===== config.mk =====
export PLATFORM = ihp-sg13g2
export DESIGN_NAME = blvds_link_ctrl_flat
export DESIGN_NICKNAME = d
export VERILOG_FILES = /design/src/rtl/blvds_link_ctrl_if.sv /design/src/rtl/blvds_link_ctrl.sv /design/src/flat_wrapper.sv
export SDC_FILE = /design/constraint.sdc
export NUM_CORES = 1
export LEC_CHECK = 0
export BUFFER_PORTS_ARGS = -buffer_cell sg13g2_buf_4
export CAP_MARGIN = 30
export CORE_MARGIN = 20
export CORE_UTILIZATION = 57
export CTS_BUF_LIST = sg13g2_buf_8
export CTS_CLUSTER_DIAMETER = 100
export CTS_CLUSTER_SIZE = 8
export DETAILED_ROUTE_END_ITERATION = 8
export PLACE_DENSITY = 0.82
export SYNTH_ARGS = -nofsm -noshare
export SYNTH_HDL_FRONTEND = slang
export SYNTH_SLANG_ARGS = --single-unit
export TNS_END_PERCENT = 50

===== constraint.sdc =====
create_clock -name clk -period 1.2 [get_ports clk]
set_clock_uncertainty 0.1 [all_clocks]
set_input_delay 0.12 -clock clk [delete_from_list [all_inputs] [get_ports clk]]
set_output_delay 0.12 -clock clk [all_outputs]
set_load 0.02 [all_outputs]

===== src/rtl/blvds_link_ctrl_if.sv =====
// Fabric word interface plus the BLVDS pad-buffer pins of blvds_link_ctrl.
// The master side is the environment: the fabric and the din leg of the pad buffer.
interface blvds_link_ctrl_if #(
    parameter int DATA_W = 8
);
    logic [DATA_W-1:0] tx_data;
    logic              tx_valid;
    logic              tx_ready;
    logic [DATA_W-1:0] rx_data;
    logic              rx_valid;
    logic              rx_err;
    logic              busy;
    logic              oe;
    logic              doutp;
    logic              din;

    modport master (
        output tx_data, tx_valid, din,
        input  tx_ready, rx_data, rx_valid, rx_err, busy, oe, doutp
    );

    modport slave (
        input  tx_data, tx_valid, din,
        output tx_ready, rx_data, rx_valid, rx_err, busy, oe, doutp
    );
endinterface


===== src/rtl/blvds_link_ctrl.sv =====
// Half-duplex BLVDS link controller: frames words onto the pair (start 1, data MSB first,
// stop 0), releases the bus for a turnaround gap, and deserialises frames seen on din.
module blvds_link_ctrl #(
    parameter int DATA_W       = 8,
    parameter int CLKS_PER_BIT = 4,
    parameter int TURN_CLKS    = 3
) (
    input  logic              clk,
    input  logic              rst,
    blvds_link_ctrl_if.slave  bus
);

    localparam int CNT_MAX = (CLKS_PER_BIT > TURN_CLKS) ? CLKS_PER_BIT : TURN_CLKS;
    localparam int CNT_W   = $clog2(CNT_MAX);
    localparam int BIT_W   = $clog2(DATA_W + 1);

    localparam logic [CNT_W-1:0] BIT_LAST  = CNT_W'(CLKS_PER_BIT - 1);
    localparam logic [CNT_W-1:0] HALF_LAST = CNT_W'(CLKS_PER_BIT / 2 - 1);
    localparam logic [CNT_W-1:0] TURN_LAST = CNT_W'(TURN_CLKS - 1);
    localparam logic [BIT_W-1:0] DATA_LAST = BIT_W'(DATA_W - 1);

    typedef enum logic [2:0] {
        IDLE,
        TX_START,
        TX_DATA,
        TX_STOP,
        TURN,
        RX_START,
        RX_DATA,
        RX_STOP
    } state_e;

    state_e            state_q, state_d;
    logic [CNT_W-1:0]  cyc_q, cyc_d;
    logic [BIT_W-1:0]  bit_q, bit_d;
    logic [DATA_W-1:0] sh_q, sh_d;
    logic [DATA_W-1:0] rx_data_q, rx_data_d;
    logic              rx_valid_q, rx_valid_d;
    logic              rx_err_q, rx_err_d;
    logic              ready_en_q, ready_en_d;
    logic              din_meta_q, din_meta_d;
    logic              din_s_q, din_s_d;

    logic tx_ready;
    logic cyc_wrap;
    logic tx_active;

    // A pending receive start blocks acceptance in the same cycle, so RX always wins.
    assign tx_ready  = (state_q == IDLE) && ready_en_q && !din_s_q;
    assign cyc_wrap  = (cyc_q == BIT_LAST);
    assign tx_active = (state_q == TX_START) || (state_q == TX_DATA) || (state_q == TX_STOP);

    // NOTE: every signal gets a default before the case, so no path can infer a latch.
    always_comb begin
        state_d    = state_q;
        cyc_d      = cyc_q + 1'b1;
        bit_d      = bit_q;
        sh_d       = sh_q;
        rx_data_d  = rx_data_q;
        rx_valid_d = 1'b0;
        rx_err_d   = 1'b0;
        ready_en_d = 1'b1;
        din_meta_d = bus.din;
        din_s_d    = din_meta_q;

        case (state_q)
            IDLE: begin
                cyc_d = '0;
                bit_d = '0;
                if (din_s_q) begin
                    state_d = RX_START;
                end else if (bus.tx_valid && tx_ready) begin
                    sh_d    = bus.tx_data;
                    state_d = TX_START;
                end
            end
            TX_START: begin
                if (cyc_wrap) begin
                    cyc_d   = '0;
                    state_d = TX_DATA;
                end
            end
            TX_DATA: begin
                if (cyc_wrap) begin
                    cyc_d = '0;
                    sh_d  = sh_q << 1;
                    bit_d = bit_q + 1'b1;
                    if (bit_q == DATA_LAST) state_d = TX_STOP;
                end
            end
            TX_STOP: begin
                if (cyc_wrap) begin
                    cyc_d   = '0;
                    state_d = TURN;
                end
            end
            TURN: begin
                if (cyc_q == TURN_LAST) begin
                    cyc_d   = '0;
                    state_d = IDLE;
                end
            end
            RX_START: begin
                // Re-check at mid start bit; a low line here was only a glitch.
                if (cyc_q == HALF_LAST) begin
                    cyc_d   = '0;
                    state_d = din_s_q ? RX_DATA : IDLE;
                end
            end
            RX_DATA: begin
                if (cyc_wrap) begin
                    cyc_d = '0;
                    sh_d  = (sh_q << 1) | DATA_W'(din_s_q);
                    bit_d = bit_q + 1'b1;
                    if (bit_q == DATA_LAST) state_d = RX_STOP;
                end
            end
            RX_STOP: begin
                if (cyc_wrap) begin
                    cyc_d   = '0;
                    state_d = IDLE;
                    if (!din_s_q) begin
                        rx_data_d  = sh_q;
                        rx_valid_d = 1'b1;
                    end else begin
                        rx_err_d = 1'b1;
                    end
                end
            end
            default: state_d = IDLE;
        endcase
    end

    // NOTE: non-blocking assignments so every flop samples the pre-edge values.
    always_ff @(posedge clk or posedge rst) begin
        if (rst) begin
            state_q    <= IDLE;
            cyc_q      <= '0;
            bit_q      <= '0;
            sh_q       <= '0;
            rx_data_q  <= '0;
            rx_valid_q <= 1'b0;
            rx_err_q   <= 1'b0;
            ready_en_q <= 1'b0;
            din_meta_q <= 1'b0;
            din_s_q    <= 1'b0;
        end else begin
            state_q    <= state_d;
            cyc_q      <= cyc_d;
            bit_q      <= bit_d;
            sh_q       <= sh_d;
            rx_data_q  <= rx_data_d;
            rx_valid_q <= rx_valid_d;
            rx_err_q   <= rx_err_d;
            ready_en_q <= ready_en_d;
            din_meta_q <= din_meta_d;
            din_s_q    <= din_s_d;
        end
    end

    // Pad controls decode straight from state so reset releases the pair without a clock.
    assign bus.oe       = tx_active;
    assign bus.doutp    = (state_q == TX_START) ? 1'b1 :
                          (state_q == TX_DATA)  ? sh_q[DATA_W-1] : 1'b0;
    assign bus.busy     = (state_q != IDLE);
    assign bus.tx_ready = tx_ready;
    assign bus.rx_data  = rx_data_q;
    assign bus.rx_valid = rx_valid_q;
    assign bus.rx_err   = rx_err_q;

endmodule


===== src/flat_wrapper.sv =====
// flat-port wrapper written by rule: the top's interface ports become plain ports
module blvds_link_ctrl_flat 
#(
    parameter int DATA_W       = 8,
    parameter int CLKS_PER_BIT = 4,
    parameter int TURN_CLKS    = 3
)
  (clk, rst, bus_tx_data, bus_tx_valid, bus_din, bus_tx_ready, bus_rx_data, bus_rx_valid, bus_rx_err, bus_busy, bus_oe, bus_doutp);
  blvds_link_ctrl_if #(.DATA_W(DATA_W)) bus_i ();
  input  logic clk;
  input  logic rst;
  input wire logic [$bits(bus_i.tx_data)-1:0] bus_tx_data;
  input wire logic [$bits(bus_i.tx_valid)-1:0] bus_tx_valid;
  input wire logic [$bits(bus_i.din)-1:0] bus_din;
  output wire logic [$bits(bus_i.tx_ready)-1:0] bus_tx_ready;
  output wire logic [$bits(bus_i.rx_data)-1:0] bus_rx_data;
  output wire logic [$bits(bus_i.rx_valid)-1:0] bus_rx_valid;
  output wire logic [$bits(bus_i.rx_err)-1:0] bus_rx_err;
  output wire logic [$bits(bus_i.busy)-1:0] bus_busy;
  output wire logic [$bits(bus_i.oe)-1:0] bus_oe;
  output wire logic [$bits(bus_i.doutp)-1:0] bus_doutp;
  assign bus_i.tx_data = bus_tx_data;
  assign bus_i.tx_valid = bus_tx_valid;
  assign bus_i.din = bus_din;
  assign bus_tx_ready = bus_i.tx_ready;
  assign bus_rx_data = bus_i.rx_data;
  assign bus_rx_valid = bus_i.rx_valid;
  assign bus_rx_err = bus_i.rx_err;
  assign bus_busy = bus_i.busy;
  assign bus_oe = bus_i.oe;
  assign bus_doutp = bus_i.doutp;
  blvds_link_ctrl #(.DATA_W(DATA_W), .CLKS_PER_BIT(CLKS_PER_BIT), .TURN_CLKS(TURN_CLKS)) u_core (.clk(clk), .rst(rst), .bus(bus_i));
endmodule

==> reports/results.ini, run 1 <==
[drt]
metal2_length_um=2450
vias=1080
ant_nets=0
dr.max_layer_used=Metal4
wl_metal4_um=98
drtPass1Iterations=4
drc_errors=0
vias_per_cell=5.84
dr_wl_metal3_um=2030
drtIter0Drc=50
wl_per_cell_um=24.8
routed_wl_um=4580

[synth]
avgSynthCellArea_sq_um=20.5
syn_nets=147
yosysUniqueCellTypes=30
ys_warn_count=1
yosys.area_share.simple_pct=14.2
yosys.area.top_type=dfrbpq_1
syn_area_sq_mm=0.00277
yosys.area_share.xor_xnor_pct=2.10
synth_compound_area_share_pct=5.57
synth_cells=135
synth_top_area_share_pct=53.1
synthMuxAreaShare_pct=17.7
synth_comb_area_leader=multiplexers
ys_ff_latch=30
synthTopCellsByArea=dfrbpq_1 53%, mux2_1 18%, nand2_1 2.6%
ys_seq_area_share_pct=53.1

[layout]
drive_gt1_share_pct=27.0
area_delta_synth_final_pct=23.5
final_core_util_pct=77.0
layout_common_cells=29 x dfrbpq_1, 27 x mux2_1, 26 x buf_4, 11 x inv_1, 11 x buf_1
num_antenna_cells=0
layout.cells.most_common=dfrbpq_1
nets=197

[global_routing]
antenna_found_initial=0
track_usage_pct=5.58
grt_pass1_vias=1156
grt_start_max_net_pins=9
gr-total-overflow=0
grt_pass1_wl_um=7170

[setup_path]
rr_endpoint=u_core.sh_q[0]
crit_path_max_incr_delay_ns=0.19
critPathCaptureType=register
start_kind=register
rrSetupSlack_ns=0.07
r2r-start=u_core.cyc_q[1]
path_cells=buf_2, nand3_1, a21oi_2, nand2_2, mux2_1
cp.required_ns=1.15
worstPathMaxFanout=8
startpoint=u_core.cyc_q[1]
critical_path_class=reg -> reg
reg2reg_depth=5
crit_end=u_core.sh_q[0]
arrival_ns=1.08
critPathSlowestCell=nand2_2

[clocking]
h-tree-depth=3
clockBufferDepth=2
cts_tree=done
clock-sinks=30
cts_root_buffer=buf_8
clkLatencyLatePin_ns=0.17
cts_made_buffers=9
path_clk_slew_ns=0.02

[timing]
worst_slack_ns=0.0702
post-route-period-util_pct=94.1
worst_slew_pin_slew_ns=0.228
finalHoldViolations=0
finalMaxSlewViolations=0
period_minus_slack_ns=1.13
maxSlewHeadroom_pct=90.9
setup_viol=0
fmax_mhz=885
drv_fanout=0

[worst_hold_path]
worstHoldPathCells=0
hold_class=reg -> reg

[floorplanning]
taps=0
fp.dieH_um=110
die_width_um=110
placement_rows=17
ios=26
dieArea_sq_mm=0.0120
start_util_pct=62.3
core_sq_mm=0.00444

[placed_design]
hpwl_um=3560
portBuffers=25
place_congestion=0.511
pre_cts_ws_ns=0.0422

[power_and_ir_drop]
vdd_drop_max_mv=5.94
power_density_mw_per_mm2=1270
power_leakage_nw=95.2

[job]
maxCapViolCount=0

[status]
status=finished, final reports clean

## power by group
part           switching [mW]  internal (mW)
clock network           0.283          0.553
logic                   0.659          0.786
registers               0.179           1.87
total                    1.12           3.21
## worst max-delay path: cells and delay by family, from the launching register on
kind	cells	cell delay, ns
simple gates	2	0.31
flops	1	0.18
mux	1	0.18
buf+inv	1	0.13
compound gates	1	0.12
## cell type report
type / instances / area (sq um)
inverters: 9 / 49.0
flip-flops and latches: 30 / 1470
clock inverters: 2 / 10.9
repair buffers: 46 / 561
fillers: 170 / 1020
multi-input cells: 88 / 1110
clock buffers: 9 / 212
tie cells: 1 / 7.26
## routing by layer
metal	track usage, %	up-vias
Metal4	0	0
Metal3	8.66	20
Metal5	0	-
Metal2	14.4	476
Metal1	-	584
## stage by stage
step	setup TNS [ns]	hold WS [ns]	power [mW]	std cells	area [sq um]
after global placement	0	0.0846	3.43	171	3140
after detailed placement	0	0.0855	3.48	171	3140
after CTS	0	0.0923	4.33	183	3380
after floorplan	0	0.0522	3.15	135	2770
after global routing	-0.0219	0.102	4.53	185	3420
final	0	0.0914	4.33	185	3420
## worst min path at each step
stage | from | endpoint | slack (ns)
6_report | u_core.din_meta_q | u_core.din_s_q | 0.09
5_1_grt | u_core.din_meta_q | u_core.din_s_q | 0.10
4_1_cts | u_core.din_meta_q | u_core.din_s_q | 0.09
3_5_place_dp | u_core.din_meta_q | u_core.din_s_q | 0.09
3_3_place_gp | u_core.din_meta_q | u_core.din_s_q | 0.08
2_1_floorplan | bus_din | u_core.din_meta_q | 0.05
## sequential cells by signal, indices dropped and copies added (netlist names), 2 cells and up
register	flops
u_core.bit_q	4
u_core.bus.rx_data	8
u_core.cyc_q	2
u_core.sh_q	8
u_core.state_q	3
## cell usage after synthesis (all sizes together)
cell type and number:
buf 7, mux2 27, inv 9, nand3 2
nand2 11, nor2b 3, o21ai 6, a21oi 6
nor2 6, a21o 2, and3 2, dfrbpq 30
or2 1, xnor2 4, tiehi 1, nand4 2
and2 1, a221oi 1, and4 1, nor3 4
nand3b 2, nand2b 6, nor4 1
## cells by family (layout without fill, tap and decap cells)
| kind of cell | count (synthesis) | after routing |
|---|---|---|
| and+or+nand+nor | 42 | 42 |
| DFF | 30 | 30 |
| muxes | 27 | 27 |
| buffers and inverters | 16 | 66 |
| AOI/OAI and AO/OA | 15 | 15 |
| xor gates and xnor gates | 4 | 4 |
| other | 1 | 1 |
## repair_timing
action | in CTS | in global routing
hold buffers | 1 | 0
setup buffers | 0 | 2
gates resized for setup | 0 | 5
hold endpoints to repair | 1 | 0
endpoints found under the setup margin | 0 | 19
Power figures use the tool's default switching activity.
==> inputs of run 2 (changes only) <==
--- a/config.mk
+++ b/config.mk
@@ -13,7 +13,9 @@
 export CTS_CLUSTER_DIAMETER = 100
 export CTS_CLUSTER_SIZE = 8
 export DETAILED_ROUTE_END_ITERATION = 8
+export GPL_TIMING_DRIVEN = 0
 export PLACE_DENSITY = 0.82
+export SLEW_MARGIN = 20
 export SYNTH_ARGS = -nofsm -noshare
 export SYNTH_HDL_FRONTEND = slang
 export SYNTH_SLANG_ARGS = --single-unit
==> run 2 against run 1 <==
Compared with the run above: die area is the same; clock power shrank 1%; cell count grew 11%; largest power group unchanged; highest routed layer unchanged; critical path type unchanged; sequential power is essentially flat; utilization grew 6.5 points; maximum frequency shrank 4.5%; sequential share of layout area shrank 3.2 points; global-route usage grew 0.57 points; first-iteration DRC count grew 130%.
==> reports/results.ini, run 2 (synthesized netlist as in run 1, its figures left out) <==
[floorplanning]
placement_rows=17  ; unchanged
ios=26  ; unchanged
die_width_um=110  ; unchanged
fp.dieH_um=110  ; unchanged
dieArea_sq_mm=0.0120  ; unchanged
start_util_pct=62.3  ; unchanged
taps=0  ; unchanged
core_sq_mm=0.00444  ; unchanged

[power_and_ir_drop]
power_mw=4.71  ; +8.8%
pwr-share-seq_pct=43.4  ; -4.0 points
power_leakage_nw=84.1  ; -12%
comb_power_share_pct=39.0  ; +5.7 points
power_density_mw_per_mm2=1270  ; +0.39%
swShare_pct=26.4  ; +0.55 points
p_clk_share_pct=17.5  ; -1.8 points
intPower_mw=3.47  ; +8.0%
power_switching_mw=1.25  ; +11%
vdd_drop_max_mv=10.8  ; +82%

[placed_design]
place_congestion=0.510  ; -0.31%
place_area_sq_mm=0.00322  ; +2.5%
hpwl_um=3740  ; +5.1%
portBuffers=25  ; unchanged
dp.cells=172  ; +0.58%
pre_cts_ws_ns=-0.306  ; -0.348 ns

[drt]
routed_wl_um=5340  ; +17%
ant_nets=0  ; unchanged
drtPass1Iterations=4  ; unchanged
drc_errors=0  ; unchanged
vias_per_cell=5.91  ; +1.2%
vias=1217  ; +13%
drtIter0Drc=113  ; +130%
wl_per_cell_um=25.9  ; +4.7%

[timing]
period_minus_slack_ns=1.18  ; +0.0529 ns
finalHoldViolations=0  ; unchanged
worst_slack_ns=0.0173  ; -0.0529 ns
tns_ns=0  ; unchanged
finalMaxSlewViolations=0  ; unchanged
worst_slew_pin_slew_ns=0.215  ; -0.0128 ns
drv_fanout=0  ; unchanged
setup_viol=0  ; unchanged
maxSlewHeadroom_pct=91.4  ; +0.51 points
fmax_mhz=846  ; -4.5%
rsz0062_at_grt=yes
post-route-period-util_pct=98.6  ; +4.4 points
fin_hold_ws_ns=0.106  ; +0.0150 ns

[layout]
finalNonFillerCells=206  ; +11%
layout_common_cells=30 x buf_4, 27 x mux2_1, 27 x dfrbpq_1, 25 x buf_1, 15 x buf_8
drive_gt1_share_pct=31.6  ; +4.5 points
final_core_util_pct=83.5  ; +6.5 points
fill_cells=143  ; -16%
nets=218  ; +11%
num_antenna_cells=0  ; unchanged
final_area_sq_mm=0.00371  ; +8.4%
seqCellArea_sq_mm=0.00148  ; +0.25%
area_delta_synth_final_pct=33.9
layout.cells.most_common=buf_4
multi_input_area_sq_mm=0.00113  ; +2.0%

[global_routing]
antenna_found_initial=0  ; unchanged
grt_pass1_vias=1259  ; +8.9%
grt_pass1_wl_um=8170  ; +14%
track_usage_pct=6.15  ; +0.57 points
grt_start_max_net_pins=9  ; unchanged
gr-total-overflow=0  ; unchanged

[setup_path]
arrival_ns=1.13  ; +0.05 ns
critPathCaptureType=register
cp.required_ns=1.14  ; about the same
critical_path_class=reg -> reg
worstPathMaxFanout=6  ; -2
start_kind=register

[clocking]
h-tree-depth=3  ; unchanged
cts_root_buffer=buf_8
cts_tree=done
clockBufferDepth=2  ; unchanged
cts_made_buffers=9  ; unchanged
clock-sinks=30  ; unchanged
clkLatencyLatePin_ns=0.16  ; about the same
path_clk_slew_ns=0.02  ; about the same

[job]
maxCapViolCount=0  ; unchanged

[worst_hold_path]
hold_class=reg -> reg

[status]
status=finished, final reports clean

[run 2: changes by cell type in the layout (fill, tap and decap cells not counted), sizes merged]
cell,change
buf,+21
[run 2: area by class of cell]
type | count | area share [%]
Timing Repair Buffer | 61 | 19.3
Inverter | 9 | 1.37
Clock inverter | 2 | 0.294
Buffer | 6 | 2.79
Clock buffer | 9 | 5.73
Tie cell | 1 | 0.196
Multi-Input combinational cell | 88 | 30.5
Sequential cell | 30 | 39.8
[run 2: critical path, cell delays in order, from the launching register on]
cell	delay, ns
dfrbpq_2	0.20
buf_1	0.08
nor3_2	0.19
nand3_1	0.19
buf_1	0.11
and4_1	0.09
mux2_1	0.11
[run 2: path summary, 6_finish.rpt]
check | cells after the start | slack, ns | endpoint | startpoint
min in group asynchronous | 3 | 0.28 | u_core.state_q[1] | rst
min | 0 | 0.11 | u_core.din_s_q | u_core.din_meta_q
max in group asynchronous | 5 | 0.30 | u_core.sh_q[4] | rst
min reg2reg | 0 | 0.11 | u_core.din_s_q | u_core.din_meta_q
max reg2reg | 6 | 0.02 | u_core.state_q[0] | u_core.state_q[1]
max | 6 | 0.02 | u_core.state_q[0] | u_core.state_q[1]
[run 2: layer usage]
metal	wire length [um]	part of all wire [%]	global-route usage, %	vias up
Metal3	2180	41	8.96	32
Metal5	0	0	0	-
Metal2	3000	56	16.6	561
Metal4	159	3.0	0	0
Metal1	-	-	-	624
[run 2: repair_timing]
action	in CTS	in global routing
pin swaps	4	6
endpoints found under the hold margin	1	0
setup buffers	9	15
resized for setup	13	15
hold buffers	1	0
endpoints found under the setup margin	21	22
[run 2: power groups by stage]
stage | Sequential, mW | Clock, mW | Combinational (mW)
CTS | 2.04 | 0.842 | 1.69
global placement | 2.03 | 0 | 1.50
global route | 2.07 | 0.877 | 1.97
floorplan | 2.06 | 0 | 1.08
detailed placement | 2.05 | 0 | 1.60
finish | 2.05 | 0.827 | 1.84
